==> src/rtl/ble_crc_whitener.sv <==
// BLE link-layer bit-serial back end: appends the 24-bit CRC to the PDU and
// whitens both PDU and CRC bits before they go to the modulator.
//
// state   | meaning
// --------+-----------------------------------------------
// IDLE    | no packet open; next accepted bit samples the seeds
// PAYLOAD | packet open, PDU bits flowing through
// CRC     | PDU done, shifting out the 24 CRC bits
module ble_crc_whitener #(
  parameter logic [23:0] C_CRC_POLY  = 24'h00065B,
  parameter int          C_CRC_WIDTH = 24
) (
  input  logic                   aclk,
  input  logic                   aresetn,
  input  logic                   restart,
  input  logic [C_CRC_WIDTH-1:0] crc_init,
  input  logic [6:0]             whiten_init,
  input  logic                   whiten_en,
  input  logic                   input_tdata,
  input  logic                   input_tvalid,
  output logic                   input_tready,
  input  logic                   input_tlast,
  output logic                   output_tdata,
  output logic                   output_tvalid,
  input  logic                   output_tready,
  output logic                   output_tlast
);

  typedef enum logic [1:0] {
    IDLE    = 2'd0,
    PAYLOAD = 2'd1,
    CRC     = 2'd2
  } state_t;

  localparam logic [4:0] C_LAST_CNT = 5'(C_CRC_WIDTH - 1);

  state_t                   r_state, w_nxt_state;
  logic [C_CRC_WIDTH-1:0]   r_crc, w_nxt_crc;
  logic [6:0]               r_lfsr, w_nxt_lfsr;
  logic                     r_we, w_nxt_we;
  logic [4:0]               r_cnt, w_nxt_cnt;
  logic                     r_tdata, w_nxt_tdata;
  logic                     r_tvalid, w_nxt_tvalid;
  logic                     r_tlast, w_nxt_tlast;

  logic                     w_out_free;
  logic                     w_accept;
  logic [C_CRC_WIDTH-1:0]   w_c;
  logic [6:0]               w_w;
  logic                     w_we;
  logic                     w_fb;

  // x^7 + x^4 + 1 whitening LFSR, one step
  function automatic logic [6:0] f_lfsr_step(input logic [6:0] w);
    logic [6:0] s;
    s    = {w[5:0], w[6]};
    s[4] = w[3] ^ w[6];
    return s;
  endfunction

  assign w_out_free    = ~r_tvalid | output_tready;
  assign input_tready  = (r_state != CRC) & w_out_free;
  assign w_accept      = input_tvalid & input_tready;

  // Seeds are taken straight from the ports on the first bit of a packet
  assign w_c  = (r_state == IDLE) ? crc_init    : r_crc;
  assign w_w  = (r_state == IDLE) ? whiten_init : r_lfsr;
  assign w_we = (r_state == IDLE) ? whiten_en   : r_we;
  assign w_fb = input_tdata ^ w_c[C_CRC_WIDTH-1];

  always_comb begin
    w_nxt_state  = r_state;
    w_nxt_crc    = r_crc;
    w_nxt_lfsr   = r_lfsr;
    w_nxt_we     = r_we;
    w_nxt_cnt    = r_cnt;
    w_nxt_tdata  = r_tdata;
    w_nxt_tvalid = r_tvalid;
    w_nxt_tlast  = r_tlast;

    if (r_state != CRC) begin
      if (w_accept) begin
        w_nxt_crc    = {w_c[C_CRC_WIDTH-2:0], 1'b0} ^ (w_fb ? C_CRC_POLY : '0);
        w_nxt_lfsr   = f_lfsr_step(w_w);
        w_nxt_we     = w_we;
        w_nxt_tdata  = input_tdata ^ (w_we & w_w[6]);
        w_nxt_tvalid = 1'b1;
        w_nxt_tlast  = 1'b0;
        if (input_tlast) begin
          w_nxt_state = CRC;
          w_nxt_cnt   = '0;
        end else begin
          w_nxt_state = PAYLOAD;
        end
      end else if (w_out_free) begin
        w_nxt_tvalid = 1'b0;
        w_nxt_tlast  = 1'b0;
      end
    end else if (w_out_free) begin
      w_nxt_tdata  = r_crc[C_CRC_WIDTH-1] ^ (r_we & r_lfsr[6]);
      w_nxt_crc    = {r_crc[C_CRC_WIDTH-2:0], 1'b0};
      w_nxt_lfsr   = f_lfsr_step(r_lfsr);
      w_nxt_tvalid = 1'b1;
      w_nxt_cnt    = r_cnt + 5'd1;
      w_nxt_tlast  = 1'b0;
      if (r_cnt == C_LAST_CNT) begin
        w_nxt_tlast = 1'b1;
        w_nxt_state = IDLE;
        w_nxt_cnt   = '0;
      end
    end
  end

  always_ff @(posedge aclk or negedge aresetn) begin
    if (!aresetn) begin
      r_state  <= IDLE;
      r_crc    <= '0;
      r_lfsr   <= '0;
      r_we     <= 1'b0;
      r_cnt    <= '0;
      r_tdata  <= 1'b0;
      r_tvalid <= 1'b0;
      r_tlast  <= 1'b0;
    end else if (restart) begin
      r_state  <= IDLE;
      r_crc    <= '0;
      r_lfsr   <= '0;
      r_we     <= 1'b0;
      r_cnt    <= '0;
      r_tdata  <= 1'b0;
      r_tvalid <= 1'b0;
      r_tlast  <= 1'b0;
    end else begin
      r_state  <= w_nxt_state;
      r_crc    <= w_nxt_crc;
      r_lfsr   <= w_nxt_lfsr;
      r_we     <= w_nxt_we;
      r_cnt    <= w_nxt_cnt;
      r_tdata  <= w_nxt_tdata;
      r_tvalid <= w_nxt_tvalid;
      r_tlast  <= w_nxt_tlast;
    end
  end

  assign output_tdata  = r_tdata;
  assign output_tvalid = r_tvalid;
  assign output_tlast  = r_tlast;

endmodule
==> config.mk <==
export PLATFORM = ihp-sg13g2
export DESIGN_NAME = ble_crc_whitener
export DESIGN_NICKNAME = d
export VERILOG_FILES = /design/src/rtl/ble_crc_whitener.sv
export SDC_FILE = /design/constraint.sdc
export NUM_CORES = 1
export LEC_CHECK = 0
export BUFFER_PORTS_ARGS = -buffer_cell sg13g2_buf_2
export CORE_AREA = 17 17 122 125
export CTS_CLUSTER_DIAMETER = 200
export DETAILED_ROUTE_END_ITERATION = 8
export DIE_AREA = 0 0 139 142
export PLACE_DENSITY = 0.61
export SETUP_SLACK_MARGIN = 0.5
export SLEW_MARGIN = 10
export SYNTH_ARGS = -nofsm -noshare
export SYNTH_HDL_FRONTEND = slang
export SYNTH_SLANG_ARGS = --single-unit
==> constraint.sdc <==
create_clock -name aclk -period 1.2 [get_ports aclk]
set_input_delay 0.06 -clock aclk [delete_from_list [all_inputs] [get_ports aclk]]
set_output_delay 0.06 -clock aclk [all_outputs]
set_load 0.005 [all_outputs]
# Word level (Yosys, flattened, before mapping)
# Cells that the tools add are included.
dict set report totals {
  register_bits 42
  mem_bits_rw 0
  output_inout_bits 4
  romBits 0
  latch_bits 0
  inputBits 39
  n_memories 0
  elab_cells 77
}
dict set report classes {
  mul 0
  n_shift 0
  eq_ne 4
  n_lt_le_gt_ge 0
  reduce_logical 11
  add_sub_neg 1
  n_div 0
  bitwise_logic 12
  mux 41
}
# operator n
set op_table {}
lappend op_table {{$mux 24} 5}
lappend op_table {{$mux 7} 5}
lappend op_table {{$mux 5} 6}
lappend op_table {{$xor 24x11->24} 1}
lappend op_table {{$mux 1} 18}
lappend op_table {{$mux 2} 6}
lappend op_table {{$mux 11} 1}
lappend op_table {{$reduce_bool 3->1} 3}
lappend op_table {{$ne 3x3->1 const B} 2}
lappend op_table {{$reduce_and 2->1} 3}
lappend op_table {{$reduce_and 3->1} 2}
lappend op_table {{$add 5x1->5 const B} 1}
lappend op_table {{$eq 5x5->1 const B} 1}
lappend op_table {{$xor 1x1->1} 5}
lappend op_table {{$and 1x1->1} 4}
lappend op_table {{$reduce_bool 2->1} 2}
lappend op_table {{$logic_not 2->1} 1}
lappend op_table {{$ne 2x2->1 const B} 1}
lappend op_table {{$not 1->1} 1}
lappend op_table {{$or 1x1->1} 1}

# Logic depth before layout (Yosys ltp)
# Gate-level depths: netlist (run 1).
dict set report depth {
  ltp_word 8
  depth_mapped 7
  depth_no_buf 5
}

# Worst setup path before layout (run 1)
# Ideal clock, no wire load.
dict set report synth_path {
  path_kind {reg2reg}
  startpoint {reg r_state[0]}
  endpoint {reg r_crc[1]}
  path_stages_with_launch 7
  t_arrival_ns 0.920
  setup_slack_ns 0.157
  required_time_ns 1.076
  path_cell_list {dfrbpq_1 > buf_4 > nor2_2 > mux2_1 > xor2_1 > xnor2_1 > o21ai_1}
}
dict set report synth_between {
  elab_chain_cells 8
  word_cells_on_any_way 14
  classes_between {eq/ne (2); mux (5); bitwise (4); reduce/logical (3)}
}
# element line_no
set synth_lines {}
lappend synth_lines {{start: declaration} 37} ;# state_t r_state, w_nxt_state;
lappend synth_lines {{start signal: assignment} 134} ;# r_state <= w_nxt_state;
lappend synth_lines {{$logic_not 2->1} 66} ;# assign w_c = (r_state == IDLE) ? crc_init : r_crc;
lappend synth_lines {{$mux 24} 66}
lappend synth_lines {{$xor 1x1->1} 69} ;# assign w_fb = input_tdata ^ w_c[C_CRC_WIDTH-1];
lappend synth_lines {{$mux 11} 83} ;# w_nxt_crc = {w_c[C_CRC_WIDTH-2:0], 1'b0} ^ (w_fb ? C_CRC_POLY : '0);
lappend synth_lines {{$xor 24x11->24} 83}
lappend synth_lines {{$mux 24} 82} ;# if (w_accept) begin
lappend synth_lines {{$mux 24} 81} ;# if (r_state != CRC) begin
lappend synth_lines {{$mux 24} 124} ;# end else if (restart) begin
lappend synth_lines {{end signal: assignment} 135} ;# r_crc <= w_nxt_crc;
lappend synth_lines {{end: declaration} 38} ;# logic [C_CRC_WIDTH-1:0] r_crc, w_nxt_crc;
# Parallel ways exist; a longest one is shown, timed or not. The select of a mux whose other input is x is not followed.
# A chain may end at the register's enable or synchronous reset.

# Worst setup path after layout (run 1)
dict set report layout_path {
  startpoint {reg r_state[0]}
  endpoint {reg r_crc[3]}
}
# The elaborated chain is that of the path after synthesis.

==> metrics.csv, run 1 <==
metric,value,unit
largest net degree at the start of global routing,9,
max cap viols,0,
Flop pwr share,0.563,
worst-case reg-to-reg path depth,8,
Port Buffers,42,
Worst path depth,8,
Peak VDD IR,5.63,mV
crit-path most repeated cell,buf_2,
vias per cell,5.72,
core box area,11100,µm²
DRT Pass-1 Iters,4,
Hold Path Class,primary input to flop,
GR Overflow Total,0,
Final Hold Viols,0,
CTS buffer count,9,
CP Launch Type,flop,
final net count,406,
syn avg cell area,16.7,µm²
Antenna Nets Post-Route,0,
Worst Clk Skew,0.00737,ns
Mapped Cells,259,
first-pass GRT wire length,14600,µm
cell family with most CP delay,buffers and inverters,
mapped cell area,4330,µm²
per-cell routed wire length,25.0,µm
clock network power share,0.167,
Min Hold Slack,0.0316,ns
Layout area overhead,41.3,%
gp weighted congestion,0.498,
Root Driver,buf_4,
Worst path max stage delay,0.21,ns
Crit path buffers/inverters,4,
Rel. slew slack,0.899,
Switch Pwr,820,µW
Clock Path Buffers,2,
Antenna Cells,0,
crit-path max FO,5,
Final HPWL DP,6180,µm
CP Data Arrival Time,1.13,ns
Row Count,28,
share of layout cells above drive strength 1,0.407,
Yosys warning total,1,
vias in the first global route,2295,
Final period util,0.846,
switching share of power,0.216,
Least-Margin Pin Slew,0.254,ns
setup tns final,0,ns
Sink Count,42,
via count,2121,
Synth top cells by count,"nor2_1 (53), dfrbpq_1 (42), mux2_1 (30), nor3_1 (30), o21ai_1 (19)",
post-synth cell types,27,
cell with the most instances after synthesis,nor2_1,
DRC viols,0,
Synth Flop Type,dfrbpq_1,
Filler Cells Inserted,618,
Tapcells,0,
Crit. End Element,flop,
Comb power frac,0.269,
crit path time final,1.01,ns
crit path max-delay cell type,dfrbpq_2,
initial antenna violation count,0,
die height,142,µm
largest area contributor in the netlist,dfrbpq_1,
Pwr Density,620,nW/µm²
RSZ-0062 raised after global routing,yes,
CTS clock-pin slew for the worst setup and hold paths,0.05,ns
max-fanout violation count,0,
Post-Route WL,9260,µm
CTS tree,built,
Final Setup Violations,0,
Initial Util,0.391,
crit-path cells,buf_2 > nor2b_2 > buf_2 > nor2_2 > buf_1 > nand3b_1 > buf_4 > o21ai_1,
"Req. time, crit path",1.31,ns
Leak,0.354,µW
top cell type's share of synthesized area,0.476,
final worst slack,0.185,ns
Clock Latency Late Sink,0.24,ns
main area contributors after synthesis,"dfrbpq_1 (48%), mux2_1 (13%), nor2_1 (8.9%), nor3_1 (6.3%), o21ai_1 (4.0%)",
pre-CTS WS,0.0683,ns
first-iteration detailed-routing DRC count,127,
worst hold path cell count,3,
htree depth,3,
syn_nets,298,
gr usage total,0.0666,
FMAX,985,MHz
synthesized flop and latch total,42,
Internal,2970,µW
outcome,"finished, final reports clean",
I/O pin total,43,
total die area,19700,µm²
Max Transition Viols Final,0,
CP Class,flop to flop,
"Seq/Total Area, Yosys",0.476,
Die Width,139,µm
[state kept, by name, indices dropped and copies added, names as in the netlist]
name / flops
r_cnt: 5
r_state: 2
r_crc: 24
output_tlast: 1
r_lfsr: 7
output_tvalid: 1
r_we: 1
output_tdata: 1
[kinds of logic after synthesis]
kind of cell / count (synthesis) / share of synthesized area
buffers and inverters: 20 / 0.0449
AOI/OAI and AO/OA: 37 / 0.0863
xor gates and xnor gates: 15 / 0.0503
muxes: 30 / 0.126
DFF: 42 / 0.476
and+or+nand+nor: 115 / 0.217
[area by class of cell]
class / instances / area (µm²) / area share
clock buffer: 9 / 131 / 0.0214
timing repair buffer: 112 / 1480 / 0.242
inverter: 5 / 27.2 / 0.00445
multi-input combinational: 197 / 2380 / 0.389
sequential: 42 / 2060 / 0.338
clock inverter: 6 / 32.7 / 0.00534
[repair_timing]
action                                  CTS  global route
setup buffers                            26             8
hold buffers                              2             0
hold endpoints to repair                  3             0
gates resized for setup                  81            29
endpoints found under the setup margin   43            44
pin swaps                                37            34
[routing by layer]
metal | part of all wire | routed length (µm) | track usage | vias up
Metal3 | 0.41 | 3760 | 0.0965 | 41
Metal5 | 0.00022 | 2 | 0 | -
Metal1 | - | - | - | 1147
Metal2 | 0.57 | 5290 | 0.180 | 931
Metal4 | 0.022 | 203 | 0.00145 | 2
[power by group through the flow]
stage                     clock network (µW)  logic, µW  registers (µW)
after global routing                     709       1090            2150
after floorplan                            0        462            2130
final                                    635       1020            2140
after CTS                                649        932            2130
after global placement                     0        621            2160
after detailed placement                   0        627            2160
[worst min-delay path: stages]
cell,delay [ns]
buf_2,0.07
a22oi_1,0.07
nor2_1,0.04
[metrics by stage]
stage	total power, µW	std cells	util	cell area (µm²)
after floorplan	2600	259	-	4370
after global placement	2780	320	0.440	4870
after detailed placement	2780	320	0.440	4870
after CTS	3720	363	0.530	5870
after global routing	3950	371	0.552	6110
final	3790	371	0.552	6110
[cells in the final DEF, fill, tap and decap left out, types with 5 or more instances in the layout]
cell      netlist  routed
buf_1           8      31
xnor2_1         7       7
nand3_1         5       5
buf_2           2      52
buf_8           2      19
buf_16          0       6
xor2_1          8       8
o21ai_1        19      19
nor2_2          1      29
dfrbpq_1       42      39
mux2_1         30      30
nor3_1         30       8
nor2_1         53      25
buf_4           3      11
a22oi_1         8       8
nor3_2          0      22
nand2_1        11      10
inv_1           5      11
[worst paths after layout]
check / from / slack, ns / to
max: r_state[0] / 0.19 / r_crc[3]
min: input_tlast / 0.03 / r_state[1]
max reg2reg: r_state[0] / 0.19 / r_crc[3]
min reg2reg: r_lfsr[4] / 0.31 / r_lfsr[4]
max in group asynchronous: aresetn / 0.78 / r_crc[12]
min in group asynchronous: aresetn / 0.08 / output_tdata
(Power assumes the default switching activity.)
==> inputs of run 2 (changes only) <==
Settings changed: ABC_AREA set to 1, CORE_AREA 17 17 122 125 to 17 17 120 123, DIE_AREA 0 0 139 142 to 0 0 137 140, PLACE_DENSITY 0.61 to 0.63.
Clock period 1.2 ns to 0.9 ns, I/O delays scaled along.
==> run 2 against run 1 <==
  * The run now ends with negative setup slack unresolved
  * Global-route usage is 0.17 points lower
  * Clock power is 31% higher
  * Sequential cell count stayed put
  * Fmax is 2.2% lower
  * Power is 44% higher
  * Clock skew hardly changed
  * Register-to-register slack worse by 0.32 ns
  * Critical endpoint is now output_tlast
  * Largest cell class is now registers
==> metrics.csv, run 2 <==
metric,value,unit
crit-path cells,inv_4 > a21oi_2 > a21oi_2 > inv_2 > buf_8 > nor2_2 > buf_1 > nand2_2 > o21ai_1,
first-pass GRT wire length,14100,µm
Antenna Cells,0,
largest area contributor in the netlist,dfrbpq_1,
Final Non-Filler Cells,416,
Root Driver,buf_4,
Final Hold Viols,0,
I/O pin total,43,
DP Cell Count,381,
htree depth,3,
synthesized flop and latch total,42,
Peak VDD IR,6.51,mV
max cap viols,0,
total die area,19200,µm²
FMAX,964,MHz
Clock Latency Late Sink,0.23,ns
Metal4 routed WL,105,µm
pre-CTS WS,-0.162,ns
Worst Clk Skew,0.00739,ns
main area contributors after synthesis,"dfrbpq_1 (50%), o21ai_1 (13%), nand2_1 (8.1%), nand2b_1 (5.7%), nor2_1 (5.3%)",
largest net degree at the start of global routing,9,
initial antenna violation count,0,
max FFs per register,24,
crit path time final,1.04,ns
most frequent cells in the layout,"o21ai_1 (59), buf_2 (56), buf_1 (47), dfrbpq_1 (39), nand2_1 (38)",
top flop regs,"r_crc (24), r_lfsr (7), r_cnt (5)",
Max Transition Viols Final,0,
post-synth cell types,19,
cell family with most CP delay,buffers and inverters,
Mapped Cells,290,
crit-path max FO,5,
crit path max-delay cell type,dfrbpq_2,
Layout area overhead,34.7,%
Worst path max stage delay,0.21,ns
Final HPWL DP,6820,µm
Sink Count,42,
outcome,"finished, violations left",
CP Data Arrival Time,1.14,ns
crit-path most repeated cell,a21oi_2,
Crit. End Element,flop,
Synth Flop Type,dfrbpq_1,
die height,140,µm
syn_nets,329,
Pwr Density,983,nW/µm²
Crit path buffers/inverters,4,
Row Count,27,
CTS clock-pin slew for the worst setup and hold paths,0.05,ns
Metal3 WL,3900,µm
vias per cell,5.28,
DRC viols,0,
"Req. time, crit path",1.00,ns
Final Setup Violations,41,
Min Hold Slack,0.0113,ns
mapped cell area,4130,µm²
Post-Route WL,8660,µm
Yosys warning total,1,
CP Launch Type,flop,
GR Overflow Total,0,
top cell type's share of synthesized area,0.499,
CTS buffer count,9,
Routed Metal2 length,4650,µm
CP Class,flop to flop,
"most common cell after layout, fill and taps aside",o21ai_1,
share of layout cells above drive strength 1,0.286,
vias in the first global route,2354,
core box area,10500,µm²
per-cell routed wire length,20.8,µm
DRT Pass-1 Iters,4,
Initial Util,0.394,
cell area after layout,5560,µm²
Tapcells,0,
gr usage total,0.0649,
Die Width,137,µm
Synth top cells by count,"o21ai_1 (59), nand2_1 (46), dfrbpq_1 (42)",
first-iteration detailed-routing DRC count,96,
Antenna Nets Post-Route,0,
Final period util,1.15,
gp weighted congestion,0.506,
via count,2198,
RSZ-0062 raised after global routing,yes,
overall power,5460,µW
Least-Margin Pin Slew,0.177,ns
max-fanout violation count,0,
CTS tree,built,
Hold Path Class,primary input to flop,
DP Area,5000,µm²
syn avg cell area,14.2,µm²
cell with the most instances after synthesis,o21ai_1,
"Seq/Total Area, Yosys",0.499,
Port Buffers,42,
Leak,0.340,µW
register with the most flip-flops,r_crc,
Clock Path Buffers,2,
final net count,451,
failing checks,negative setup slack,
Rel. slew slack,0.929,
final worst slack,-0.137,ns
==> run 2: changes by cell type in the layout (fill, tap and decap cells not counted), sizes merged, moves of 6 or more <==
cell    previous run  this run
buf              119       132
nand2             11        49
a22oi              8         2
nand2b             3        26
mux2              30         0
nor2              54        31
inv               11        37
nor3              30         1
o21ai             19        59
a21oi              6        20
==> run 2: stage by stage <==
step                      utilization  setup TNS, ns
after floorplan                     -              0
after global placement          0.476          -3.01
after detailed placement        0.476          -3.84
after CTS                       0.517          -2.48
after global routing            0.530          -6.00
final                           0.530          -2.91
==> run 2: final timing paths <==
check,startpoint,to,slack (ns),depth (start not counted)
min in group asynchronous,aresetn,r_crc[15],0.06,1
setup / recovery,r_state[0],output_tlast,-0.14,9
hold reg to reg,r_crc[16],r_crc[16],0.29,2
hold / removal,input_tlast,r_state[1],0.01,3
max in group asynchronous,aresetn,r_cnt[4],0.54,3
setup reg to reg,r_state[0],output_tlast,-0.14,9
==> run 2: metal layers <==
metal | vias up | share of wire | GRT usage
Metal2 | 954 | 0.54 | 0.160
Metal1 | 1221 | - | -
Metal3 | 23 | 0.45 | 0.107
Metal4 | 0 | 0.012 | 0
Metal5 | - | 0 | 0
==> run 2: tightest hold or removal path, cell delays in order <==
cell	delay (ns)
buf_2	0.06
nand3_1	0.04
o21ai_1	0.05
==> run 2: cell type report <==
| type | instances | area (µm²) |
|---|---|---|
| Clock buffer | 9 | 131 |
| Clock inverter | 6 | 32.7 |
| Fill cell | 609 | 4930 |
| Inverter | 31 | 180 |
| Multi-Input combinational cell | 205 | 1870 |
| Sequential cell | 42 | 2060 |
| Timing Repair Buffer | 123 | 1280 |
==> run 2: repair_timing <==
item,4_1_cts,5_1_grt
setup buffers,10,10
endpoints found under the setup margin,46,46
endpoints found under the hold margin,1,1
gates cloned,0,0
pin swaps,9,9
resized for setup,36,13
==> run 2: logic make-up after synthesis <==
family,count (synthesis),share of synthesized area
buffers and inverters,43,0.0682
XOR/XNOR,8,0.0281
flip-flops,42,0.499
AND/OR/NAND/NOR,116,0.223
AO/OA/AOI/OAI,81,0.182
==> run 2: power breakdown <==
group	switching (µW)	internal, µW
combinational	724	746
clock	447	388
sequential	137	3020
==> inputs of run 3 (changes only) <==
Settings changed: PLACE_DENSITY 0.63 to not set, REMOVE_ABC_BUFFERS set to 1.
==> run 3 against run 2 <==
  * The run still ends with negative setup slack unresolved
  * Final area decreased by 0.78%
  * Register-to-register slack improved by 0.04 ns
  * Utilization decreased by 0.42 points
  * Setup slack improved by 0.041 ns
  * Sequential cell count unchanged
  * Power increased by 0.34%
  * Via count decreased by 0.68%
  * Global-route usage decreased by 0.32 points
  * Wire length decreased by 4.8%
  * Hold slack improved by 0.017 ns
  * Critical path type unchanged
  * Largest power group unchanged
==> metrics.csv, run 3 (synthesis results as in run 2) <==
metric,value,unit
"most common cell after layout, fill and taps aside",o21ai_1,
Initial Util,0.394,
outcome,"finished, violations left",
Post-Route WL,8240,µm
"Req. time, crit path",1.02,ns
crit path max-delay cell type,dfrbpq_2,
Max Transition Viols Final,0,
cell area after layout,5510,µm²
CTS buffer count,9,
Root Driver,buf_4,
first-pass GRT wire length,13300,µm
setup tns final,-1.59,ns
gr usage total,0.0617,
gp weighted congestion,0.484,
Leak,0.341,µW
crit-path max FO,5,
largest net degree at the start of global routing,9,
vias in the first global route,2306,
Final HPWL DP,6170,µm
crit-path most repeated cell,nand2_1,
final worst slack,-0.0967,ns
Sink Count,42,
final net count,444,
core box area,10500,µm²
top flop regs,"r_crc (24), r_lfsr (7), r_cnt (5)",
max cap viols,0,
Final Setup Violations,37,
CTS clock-pin slew for the worst setup and hold paths,0.04,ns
die height,140,µm
crit path time final,0.997,ns
Tapcells,0,
DP Area,4960,µm²
DRT Pass-1 Iters,4,
per-cell routed wire length,20.1,µm
CP Class,flop to flop,
Antenna Cells,0,
via count,2183,
Clock Path Buffers,2,
first-iteration detailed-routing DRC count,129,
CP Launch Type,flop,
htree depth,3,
DRC viols,0,
total die area,19200,µm²
most frequent cells in the layout,"o21ai_1 (59), buf_2 (53), buf_1 (45), dfrbpq_1 (39), nand2_1 (37)",
CP Data Arrival Time,1.11,ns
initial antenna violation count,0,
Filler Cells Inserted,625,
utilization after layout,0.526,
Hold Path Class,primary input to flop,
GR Overflow Total,0,
Row Count,27,
Layout area overhead,33.6,%
failing checks,negative setup slack,
max-fanout violation count,0,
overall power,5480,µW
share of layout cells above drive strength 1,0.279,
Port Buffers,42,
area of the multi-input gates,1860,µm²
Worst Clk Skew,0.00324,ns
RSZ-0062 raised after global routing,yes,
CTS tree,built,
Final period util,1.11,
Antenna Nets Post-Route,0,
max FFs per register,24,
FMAX,1000,MHz
Clock Latency Late Sink,0.23,ns
Crit. End Element,flop,
vias per cell,5.34,
crit-path cells,nor2_2 > buf_8 > buf_8 > nand2_2 > o21ai_1 > nand2_1 > xnor2_1 > nand2_1 > nand2_2 > nand2_1,
Rel. slew slack,0.910,
register with the most flip-flops,r_crc,
I/O pin total,43,
Worst path max stage delay,0.20,ns
Least-Margin Pin Slew,0.224,ns
Peak VDD IR,7.31,mV
Pwr Density,995,nW/µm²
register area,2060,µm²
Die Width,137,µm
Final Hold Viols,0,
## run 3: cell count changes in the layout (fill, tap and decap cells not counted)
cell	before	now
a21oi_1	16	17
a21oi_2	4	3
buf_1	47	45
buf_2	56	53
buf_4	16	10
buf_8	12	16
inv_1	33	31
inv_2	3	6
inv_4	1	0
nand2_1	38	37
nand2_2	11	12
nor2_1	20	22
nor2_2	11	9
## run 3: area by class of cell
type,instances,area share
Timing Repair Buffer,116,0.226
Clock buffer,9,0.0237
Multi-Input combinational cell,205,0.338
Sequential cell,42,0.374
Clock inverter,6,0.00592
Inverter,31,0.0326
## run 3: through the flow
step	hold slack (ns)	cells	setup slack [ns]
final	0.0285	409	-0.0967
after global routing	0.00429	409	-0.185
after CTS	-0.0000654	404	-0.0906
after detailed placement	0.248	383	-0.139
after global placement	0.255	383	-0.118
after floorplan	0.142	278	-0.658
## run 3: what timing repair did
item                                    in CTS  in global routing
setup buffers                                6                  5
resized for setup                           41                  7
pin swaps                                    9                  8
endpoints found under the hold margin        1                  0
endpoints found under the setup margin      46                 46
## run 3: worst paths after layout
check                                     from           end  slack, ns  cells past startpoint
max in group asynchronous              aresetn      r_crc[1]       0.53                      3
worst min register to register       r_crc[19]     r_crc[19]       0.29                      2
min in group asynchronous              aresetn    r_state[0]       0.07                      1
worst max register to register      r_state[0]  output_tdata       -0.1                     10
worst min-delay path            whiten_init[0]     r_lfsr[1]       0.03                      3
worst max-delay path                r_state[0]  output_tdata       -0.1                     10
## run 3: report_power, final
group          switching, µW  total [µW]  internal (µW)
Sequential               130        3150           3020
Combinational            729        1510            779
Clock                    433         820            387
Total                   1290        5480           4190
## run 3: critical path, delay by kind of cell (launching register included)
family                 cells  cell delay, ns
AND/OR/NAND/NOR            6            0.34
flip-flops                 1            0.20
buffers and inverters      2            0.17
XOR/XNOR                   1            0.11
AO/OA/AOI/OAI              1            0.06
## run 3: per-layer routing
layer,track usage,up-vias,routed length [µm]
Metal1,-,1202,-
Metal2,0.160,937,4450
Metal3,0.0960,44,3570
Metal4,0,0,215
Metal5,0,-,0
